<file path="src/rtl/alu_pkg.sv">
`timescale 1ns/1ps
`default_nettype none
// ============================================================================
//  Module      : alu_pkg
//  Description : Shared definitions for the accumulator-ALU command driver.
//                Opcode encodings (ALU CTR), the ALU pipeline latency, the
//                opcode legality check and the driver FSM state encoding.
//  Revision    : 1.0  initial release
// ============================================================================
package alu_pkg;

  localparam int OP_W        = 4;
  localparam int ALU_LATENCY = 2;  // accumulator register + output register

  localparam logic [OP_W-1:0] OP_ADD = 4'b0000;
  localparam logic [OP_W-1:0] OP_SUB = 4'b0001;
  localparam logic [OP_W-1:0] OP_AND = 4'b1000;
  localparam logic [OP_W-1:0] OP_OR  = 4'b1001;
  localparam logic [OP_W-1:0] OP_XOR = 4'b1010;
  localparam logic [OP_W-1:0] OP_RSV = 4'b1011;  // ALU output undefined
  localparam logic [OP_W-1:0] OP_SHR = 4'b1100;
  localparam logic [OP_W-1:0] OP_SHL = 4'b1101;
  localparam logic [OP_W-1:0] OP_ROR = 4'b1110;
  localparam logic [OP_W-1:0] OP_ROL = 4'b1111;

  typedef enum logic [1:0] {
    ST_IDLE  = 2'd0,
    ST_ISSUE = 2'd1,
    ST_WAIT  = 2'd2,
    ST_RESP  = 2'd3
  } state_t;

  // OP_RSV is rejected because the ALU result is undefined for it; every
  // other unlisted code is rejected because the ALU just returns zero.
  function automatic logic op_is_legal(input logic [OP_W-1:0] op);
    case (op)
      OP_ADD, OP_SUB,
      OP_AND, OP_OR, OP_XOR,
      OP_SHR, OP_SHL, OP_ROR, OP_ROL: return 1'b1;
      default:                        return 1'b0;
    endcase
  endfunction

endpackage
`default_nettype wire

</file>
<file path="src/rtl/alu_cmd_driver.sv">
`timescale 1ns/1ps
`default_nettype none
// ============================================================================
//  Module      : alu_cmd_driver
//  Description : Command-side master for the 8-bit accumulator ALU. Accepts
//                {a, b, op} commands over valid/ready, holds the ALU inputs
//                stable across the ALU pipeline latency, captures O and
//                returns it over a response valid/ready handshake.
//  Ports       : ck, rst            - clock, synchronous active-high reset
//                cmd_valid/ready    - command handshake
//                cmd_a/b/op         - command operands and opcode
//                alu_a/b/ctr        - registered drive into the ALU
//                alu_o              - ALU result
//                rsp_valid/ready    - response handshake
//                rsp_data/err       - captured result / illegal-opcode flag
//                txn_count          - completed responses, wraps 255->0
//  Revision    : 1.0  initial release
// ============================================================================
module alu_cmd_driver
  import alu_pkg::*;
#(
  parameter int WIDTH   = 8,
  parameter int OPW     = OP_W,
  parameter int LATENCY = ALU_LATENCY
) (
  input  logic             ck,
  input  logic             rst,
  input  logic             cmd_valid,
  output logic             cmd_ready,
  input  logic [WIDTH-1:0] cmd_a,
  input  logic [WIDTH-1:0] cmd_b,
  input  logic [OPW-1:0]   cmd_op,
  output logic [WIDTH-1:0] alu_a,
  output logic [WIDTH-1:0] alu_b,
  output logic [OPW-1:0]   alu_ctr,
  input  logic [WIDTH-1:0] alu_o,
  output logic             rsp_valid,
  input  logic             rsp_ready,
  output logic [WIDTH-1:0] rsp_data,
  output logic             rsp_err,
  output logic [7:0]       txn_count
);

  localparam int              CNT_W    = (LATENCY > 1) ? $clog2(LATENCY) : 1;
  localparam logic [CNT_W-1:0] CNT_LOAD = CNT_W'(LATENCY - 1);

  state_t           state;
  state_t           state_nxt;
  logic [CNT_W-1:0] wait_cnt;
  logic             err_pend;   // legality result of the in-flight command
  logic             accept;
  logic             rsp_fire;
  logic             capture;

  // --------------------------------------------------------------------------
  // Next-state and handshake decode
  // --------------------------------------------------------------------------
  always_comb begin
    state_nxt = state;
    cmd_ready = 1'b0;
    capture   = 1'b0;
    case (state)
      ST_IDLE: begin
        cmd_ready = 1'b1;
        if (cmd_valid) state_nxt = ST_ISSUE;
      end
      ST_ISSUE: begin
        state_nxt = ST_WAIT;
      end
      ST_WAIT: begin
        if (wait_cnt == '0) begin
          capture   = 1'b1;
          state_nxt = ST_RESP;
        end
      end
      ST_RESP: begin
        // Accepting a new command is only possible while the current response
        // is being consumed, so both handshakes can share one edge.
        cmd_ready = rsp_ready;
        if (rsp_ready) state_nxt = cmd_valid ? ST_ISSUE : ST_IDLE;
      end
      default: begin
        state_nxt = ST_IDLE;
      end
    endcase
    // Reset wins over any handshake in the same cycle.
    if (rst) cmd_ready = 1'b0;
  end

  assign accept   = cmd_valid & cmd_ready;
  assign rsp_fire = rsp_valid & rsp_ready;

  // --------------------------------------------------------------------------
  // State register
  // --------------------------------------------------------------------------
  always_ff @(posedge ck) begin
    if (rst) state <= ST_IDLE;
    else     state <= state_nxt;
  end

  // --------------------------------------------------------------------------
  // Datapath: ALU drive, latency counter, response capture, transaction count
  // --------------------------------------------------------------------------
  always_ff @(posedge ck) begin
    if (rst) begin
      alu_a     <= '0;
      alu_b     <= '0;
      alu_ctr   <= '0;
      err_pend  <= 1'b0;
      wait_cnt  <= '0;
      rsp_valid <= 1'b0;
      rsp_data  <= '0;
      rsp_err   <= 1'b0;
      txn_count <= 8'd0;
    end else begin
      // The ALU recomputes every cycle, so its inputs only move on accept.
      if (accept) begin
        alu_a    <= cmd_a;
        alu_b    <= cmd_b;
        alu_ctr  <= cmd_op;
        err_pend <= ~op_is_legal(cmd_op);
      end

      if (state == ST_ISSUE) begin
        wait_cnt <= CNT_LOAD;
      end else if ((state == ST_WAIT) && (wait_cnt != '0)) begin
        wait_cnt <= wait_cnt - 1'b1;
      end

      // Illegal opcodes return zero so an undefined ALU output never leaks.
      if (capture) begin
        rsp_valid <= 1'b1;
        rsp_data  <= err_pend ? '0 : alu_o;
        rsp_err   <= err_pend;
      end else if (rsp_fire) begin
        rsp_valid <= 1'b0;
      end

      if (rsp_fire) txn_count <= txn_count + 8'd1;
    end
  end

endmodule
`default_nettype wire

</file>
<file path="config.mk">
export PLATFORM = ihp-sg13g2
export DESIGN_NAME = alu_cmd_driver
export DESIGN_NICKNAME = d
export VERILOG_FILES = /design/src/rtl/alu_pkg.sv /design/src/rtl/alu_cmd_driver.sv
export SDC_FILE = /design/constraint.sdc
export NUM_CORES = 1
export LEC_CHECK = 0
export ABC_AREA = 1
export BUFFER_PORTS_ARGS = -buffer_cell sg13g2_buf_2
export CORE_AREA = 18 18 105 108
export DETAILED_ROUTE_END_ITERATION = 6
export DIE_AREA = 0 0 123 126
export PLACE_DENSITY = 0.83
export SLEW_MARGIN = 15
export SYNTH_ARGS = -nofsm -noshare
export SYNTH_HDL_FRONTEND = slang
export SYNTH_SLANG_ARGS = --single-unit
</file>
<file path="constraint.sdc">
create_clock -name ck -period 0.9 [get_ports ck]
set_input_delay 0.045 -clock ck [delete_from_list [all_inputs] [get_ports ck]]
set_output_delay 0.045 -clock ck [all_outputs]
set_load 0.005 [all_outputs]
</file>
==> flow_summary.yaml, run 1 <==
cts:
  cts.clk_slew.worst_paths_ns: 0.04
  tritoncts.num_buffers: 9
  htreeDepth: 3
  cts_tree: "built"
  cts-root-buf: "sg13g2_buf_4"
  skew_pair_late_insertion_delay_ns: 0.23
  tritoncts_num_sinks: 42
  clockBufferDepth: 2
run:
  max_cap_violations: 0
finish:
  nNetsFinal: 399
  post-route-cell-area_um2: 5077
  layout-area-overhead-vs-synth_pct: 52.90
  diodes: 0
  fill_cell_total_of_the_finished_layout: 361
  post_route_cells_drive_above_1_share_pct: 30.46
  core_occupancy_in_the_finished_layout_pct: 67.58
sta:
  period_minus_slack_ns: 0.9393
  timing_worst_slew_pin_value_ns: 0.1663
  rsz0062_at_grt: "true"
  fanout_violations: 0
  max-slew-margin-rel_pct: 93.37
  final_hold_viol_count: 0
  finClkSkew_ns: 0.004585
  setup_viol_count_final: 10
  slew_viol_final: 0
  fmaxAchievable_mhz: 1065
  post_route_setup_slack_ns: -0.03929
  post-route-period-util_pct: 104.4
detailed_routing:
  drc_violation_count_after_routing: 0
  drt_pass1_iterations: 4
  viasPerCell: 4.563
  wire_length_reported_by_the_detailed_router_um: 7159
  dr.first_iter.drc_count: 57
  routed-via-count: 1693
  post_dr_wirelength_cell_um: 19.30
  ant_nets: 0
place:
  placed_area_um2: 4458
  placement.io_buffers: 70
  dpl.hpwl_um: 5327
  globalplace.congestion: 0.5382
yosys:
  post-synth-top-area-cell: "sg13g2_dfrbpq_1"
  yosys_warnings: 1
  yosys.area.top_type_share_pct: 61.97
  yosys_most_used_dff: "sg13g2_dfrbpq_1"
  post_synth_most_frequent_cells: "sg13g2_dfrbpq_1, sg13g2_inv_1, sg13g2_nand3_1, sg13g2_nor2_1, sg13g2_o21ai_1"
  post_syn_instances: 193
  synth_area_per_cell_um2: 17.20
  yosysMostFrequentCell: "sg13g2_dfrbpq_1"
  synth_sequential_area_ratio_pct: 61.97
  synthesis.area_um2: 3320
  ys_seq_elements: 42
  synth.lib_cells_used.distinct: 23
  netlist_top_cells_area: "sg13g2_dfrbpq_1, sg13g2_nand3_1, sg13g2_o21ai_1, sg13g2_inv_1, sg13g2_nor2_1"
global_route:
  initial_antenna_violation_count: 0
  grt_pass1_vias: 1804
  grt_overflow: 0
  grt_max_degree: 9
  grt_first_pass_wirelength_um: 11420
  gr_util_all_layers_pct: 6.704
critical_path:
  path_class: "flop to flop"
  crit_chain: "nand3_1 > buf_1 > buf_1 > buf_1 > buf_1 > buf_1 > buf_1 > and3_1"
  worstPathBufferInverterCount: 6
  cp_data_arrival_time_ns: 1.05
  cpLargestDelayFamily: "buffers and inverters"
  worstSetupEndpointType: "flop"
  setup.worst_path.start_class: "flop"
  slowest_stage: "sg13g2_dfrbpq_1"
  critPathRequiredTime_ns: 1.01
  slowest_delay_ns: 0.21
  path_max_fanout: 3
  most_frequent_cp_cell: "sg13g2_buf_1"
power:
  p_leak_nw: 186.8
  power_density_nw_per_um2: 793.9
  report.power.total_w: 0.004030
  maximum_vdd_drop_v: 0.02025
floorplanning:
  die_width_um: 123
  num_io_pins: 71
  dieHeight_um: 126
  tapcell.inserted: 0
  rows: 23
  initial_utilization_pct: 44.20
  dieArea_um2: 15500
  core_area_um2: 7512
min_path:
  min_path_type: "primary input to flop"
outcome:
  violated_checks: "setup timing"
  result_of_the_run: "finished with violations"
-- worst paths after layout --
kind              slack [ns]          end      from  cells past startpoint
setup / recovery       -0.04     state[1]  state[0]                      8
hold / removal         0.008  rsp_data[7]  alu_o[7]                      3
setup reg to reg       -0.04     state[1]  state[0]                      8
hold reg to reg         0.30     alu_a[1]  alu_a[1]                      2
-- where the power goes --
| group | internal, W | switching (W) |
|---|---|---|
| logic | 0.000256 | 0.000219 |
| registers | 0.00269 | 0.0000469 |
| clock network | 0.000387 | 0.000431 |
| total | 0.00333 | 0.000697 |
-- registers in the layout (all words and copies together) (netlist names) --
name,cells
alu_b,8
alu_ctr,4
err_pend,1
state,2
txn_count,8
rsp_data,8
alu_a,8
rsp_err,1
wait_cnt,1
rsp_valid,1
-- worst min-delay path: stages --
cell,delay [ns]
sg13g2_buf_2,0.06
sg13g2_a22oi_1,0.06
sg13g2_nor2_1,0.04
-- metal layers --
layer   vias to the layer above  track usage (%)  routed length (um)
Metal5                        -                0                   0
Metal4                        0           0.2155                  67
Metal3                       12            9.400                2781
Metal2                      705            18.53                4310
Metal1                      976                -                   -
-- timing repair --
action / CTS / global route
setup buffers: 8 / 3
gates resized for setup: 2 / 7
hold buffers: 20 / 1
pin swaps: 6 / 3
endpoints found under the setup margin: 13 / 34
endpoints found under the hold margin: 21 / 1
cloned: 0 / 0
-- placed cells by master (no fill, tap or decap) --
cell type,netlist,layout
sg13g2_buf_4,2,17
sg13g2_inv_1,31,37
sg13g2_nor2b_1,1,1
sg13g2_nand2b_2,1,1
sg13g2_nor3_1,7,6
sg13g2_inv_2,1,1
sg13g2_a21oi_1,6,6
sg13g2_nor2b_2,1,1
sg13g2_a22oi_1,9,9
sg13g2_buf_2,1,75
sg13g2_and3_1,1,1
sg13g2_nand3_1,23,23
sg13g2_nor3_2,2,3
sg13g2_nor2_2,2,5
sg13g2_nand2_1,12,12
sg13g2_a21oi_2,1,1
sg13g2_nand2_2,4,4
sg13g2_nor2_1,20,17
sg13g2_dlygate4sd3_1,0,21
sg13g2_buf_1,5,25
sg13g2_o21ai_1,19,19
sg13g2_tiehi,1,42
sg13g2_dfrbpq_2,0,4
sg13g2_buf_8,0,1
sg13g2_a221oi_1,1,1
sg13g2_dfrbpq_1,42,38
-- kinds of logic (layout without fill, tap and decap cells) --
| kind of cell | Yosys count | count (layout) | share of synthesized area (%) |
|---|---|---|---|
| flops | 42 | 42 | 61.97 |
| other cells | 1 | 42 | 0.2186 |
| compound gates | 36 | 36 | 10.65 |
| buf+inv | 40 | 177 | 7.542 |
| simple gates | 74 | 74 | 19.62 |
-- area by class of cell --
type                       count  area, um2  area share, %
clock inverter                 6      32.66         0.6433
timing repair buffer         130       1344          26.48
tie                           42      304.8          6.004
clock buffer                   9      130.6          2.573
multi-input combinational    110       1023          20.16
sequential                    42       2065          40.67
inverter                      32      176.0          3.467
-- per-stage QoR --
step | hold WS (ns) | std cells | setup WS, ns | setup TNS [ns]
CTS | 0.001920 | 368 | -0.02245 | -0.07463
detailed placement | 0.2211 | 325 | -0.04717 | -0.07138
floorplan | 0.1037 | 234 | -0.01136 | -0.01136
finish | 0.008239 | 371 | -0.03929 | -0.1845
global placement | 0.2118 | 325 | 0.005840 | 0
global route | 0.002135 | 371 | -0.1385 | -2.290
(Power assumes the default switching activity.)
==> inputs of run 2 (changes only) <==
ABC_AREA = default   (was 1)
CORE_AREA = 18 18 108 111   (was 18 18 105 108)
DIE_AREA = 0 0 126 129   (was 0 0 123 126)
==> flow_summary.yaml, run 2 <==
yosys:
  post_syn_instances: 187
  synth.lib_cells_used.distinct: 27
  yosysMostFrequentCell: "sg13g2_dfrbpq_1"
  synthesis.area_um2: 3640
  post-synth-top-area-cell: "sg13g2_dfrbpq_1"
  yosys_warnings: 1
  ys_seq_elements: 42
  post_synth_mux_area_share_pct: 11.96
  synth-simple-area-share_pct: 16.70
  netlist_top_cells_area: "sg13g2_dfrbpq_1, sg13g2_mux2_1, sg13g2_nor2b_1, sg13g2_a21oi_1, sg13g2_o21ai_1"
  yosys.area.top_type_share_pct: 56.53
  synth_compound_gate_area_share_pct: 7.826
  yosys.area_share.xor_xnor_pct: 1.196
  synth_comb_area_leader: "simple AND/OR/NAND/NOR gates"
  synth_area_per_cell_um2: 19.46
  synth_sequential_area_ratio_pct: 56.53
  post_synth_most_frequent_cells: "sg13g2_dfrbpq_1, sg13g2_nor2b_1, sg13g2_mux2_1, sg13g2_a21oi_1"
  yosys_most_used_dff: "sg13g2_dfrbpq_1"
global_route:
  gr_util_all_layers_pct: 6.048
  initial_antenna_violation_count: 0
  grt_max_degree: 9
  grt_first_pass_wirelength_um: 10620
  grt_overflow: 0
  grt_pass1_vias: 1743
finish:
  layout-area-overhead-vs-synth_pct: 42.72
  diodes: 0
  most-common-layout-cells: "sg13g2_buf_2, sg13g2_tiehi, sg13g2_dfrbpq_1"
  fin_cells: 345
  post-route-cell-area_um2: 5195
  mostFrequentLayoutCell: "sg13g2_buf_2"
  fill_cell_total_of_the_finished_layout: 419
  post_route_cells_drive_above_1_share_pct: 28.70
  nNetsFinal: 373
critical_path:
  path_class: "flop to flop"
  setup.worst_path.start_class: "flop"
  slowest_stage: "sg13g2_dfrbpq_2"
  critPathRequiredTime_ns: 1.00
  r2r_setup_slack_ns: 0.02
  slowest_delay_ns: 0.21
  path_max_fanout: 8
  cp_data_arrival_time_ns: 0.98
  worstPathBufferInverterCount: 1
  crit_chain: "nand3_1 > a21o_2 > buf_8 > mux2_1"
  cpLargestDelayFamily: "flip-flops"
  worstSetupEndpointType: "flop"
cts:
  clockBufferDepth: 2
  tritoncts.num_buffers: 9
  htreeDepth: 3
  tritoncts_num_sinks: 42
  cts.clk_slew.worst_paths_ns: 0.04
  skew_pair_late_insertion_delay_ns: 0.22
  cts-root-buf: "sg13g2_buf_4"
  cts_tree: "built"
floorplanning:
  rows: 24
  dieArea_um2: 16250
  dieHeight_um: 129
  num_io_pins: 71
  core_area_um2: 8143
  tapcell.inserted: 0
  die_width_um: 126
  initial_utilization_pct: 44.70
power:
  maximum_vdd_drop_v: 0.007741
  power.share.clock_pct: 20.1
  total_switching_power_w: 0.0006518
  power_density_nw_per_um2: 771.6
  power.internal_w: 0.003356
  sequentialPowerShare_pct: 67.5
  p_leak_nw: 216.7
  part_of_the_total_power_dissipated_in_combinational_logic_pct: 12.4
  netSwitchingFraction_pct: 16.26
detailed_routing:
  wire_length_reported_by_the_detailed_router_um: 7062
  dr.first_iter.drc_count: 82
  ant_nets: 0
  viasPerCell: 4.812
  drc_violation_count_after_routing: 0
  routed-via-count: 1660
  post_dr_wirelength_cell_um: 20.47
  drt_pass1_iterations: 4
sta:
  final.setup.tns_ns: 0
  worst_hold_slack_ns: 0.02124
  period_minus_slack_ns: 0.8807
  timing_worst_slew_pin_value_ns: 0.1701
  fmaxAchievable_mhz: 1135
  post-route-period-util_pct: 97.85
  max-slew-margin-rel_pct: 93.21
  setup_viol_count_final: 0
  finClkSkew_ns: 0.003235
  slew_viol_final: 0
  final_hold_viol_count: 0
  fanout_violations: 0
  rsz0062_at_grt: "true"
  post_route_setup_slack_ns: 0.01932
outcome:
  result_of_the_run: "finished, final reports clean"
run:
  max_cap_violations: 0
place:
  dpl.hpwl_um: 5536
  globalplace.congestion: 0.5003
  placed_area_um2: 4658
  placement.io_buffers: 70
  placed_cells: 310
  place_ws_ns: -0.02173
min_path:
  min_path_type: "primary input to flop"
## run 2: logic make-up after synthesis
family | after synthesis
compound gates | 30
xor+xnor | 3
buf+inv | 25
flops | 42
mux | 24
other cells | 1
simple gates | 62
## run 2: through the flow
step	utilization (%)	total power, W
final	63.79	0.004008
after global routing	63.79	0.004173
after CTS	61.16	0.004010
after detailed placement	57.20	0.003152
after global placement	57.20	0.003139
after floorplan	-	0.002967
## run 2: area by class of cell
type / count / area (um2) / area share, %
Tie cell: 42 / 304.8 / 5.868
Clock inverter: 6 / 32.66 / 0.6287
Timing Repair Buffer: 114 / 1199 / 23.09
Clock buffer: 9 / 130.6 / 2.515
Multi-Input combinational cell: 119 / 1397 / 26.89
Sequential cell: 42 / 2059 / 39.64
Inverter: 13 / 70.76 / 1.362
## run 2: final timing paths
path | from | to | cells past startpoint
worst max register to register | state[1] | alu_b[7] | 4
worst min register to register | rsp_data[6] | rsp_data[6] | 2
worst max-delay path | state[1] | alu_b[7] | 4
worst min-delay path | cmd_a[4] | alu_a[4] | 2
## run 2: layer usage
layer	vias to the layer above	global-route usage (%)	routed length (um)
Metal5	-	0	0
Metal4	0	0	121
Metal3	21	8.981	2913
Metal2	696	16.24	4028
Metal1	943	-	-
## run 2: timing repair
item	CTS	global route
endpoints found under the hold margin	3	10
pin swaps	3	3
resized for setup	8	8
endpoints found under the setup margin	24	31
setup buffers	6	1
hold buffers	3	10
## run 2: power by group through the flow
stage | logic, W | clock network [W] | registers [W]
2_1_floorplan | 0.000234 | 0 | 0.00273
3_3_place_gp | 0.000406 | 0 | 0.00273
3_5_place_dp | 0.000416 | 0 | 0.00274
4_1_cts | 0.000461 | 0.000843 | 0.00271
5_1_grt | 0.000544 | 0.000917 | 0.00271
6_report | 0.000497 | 0.000806 | 0.00271
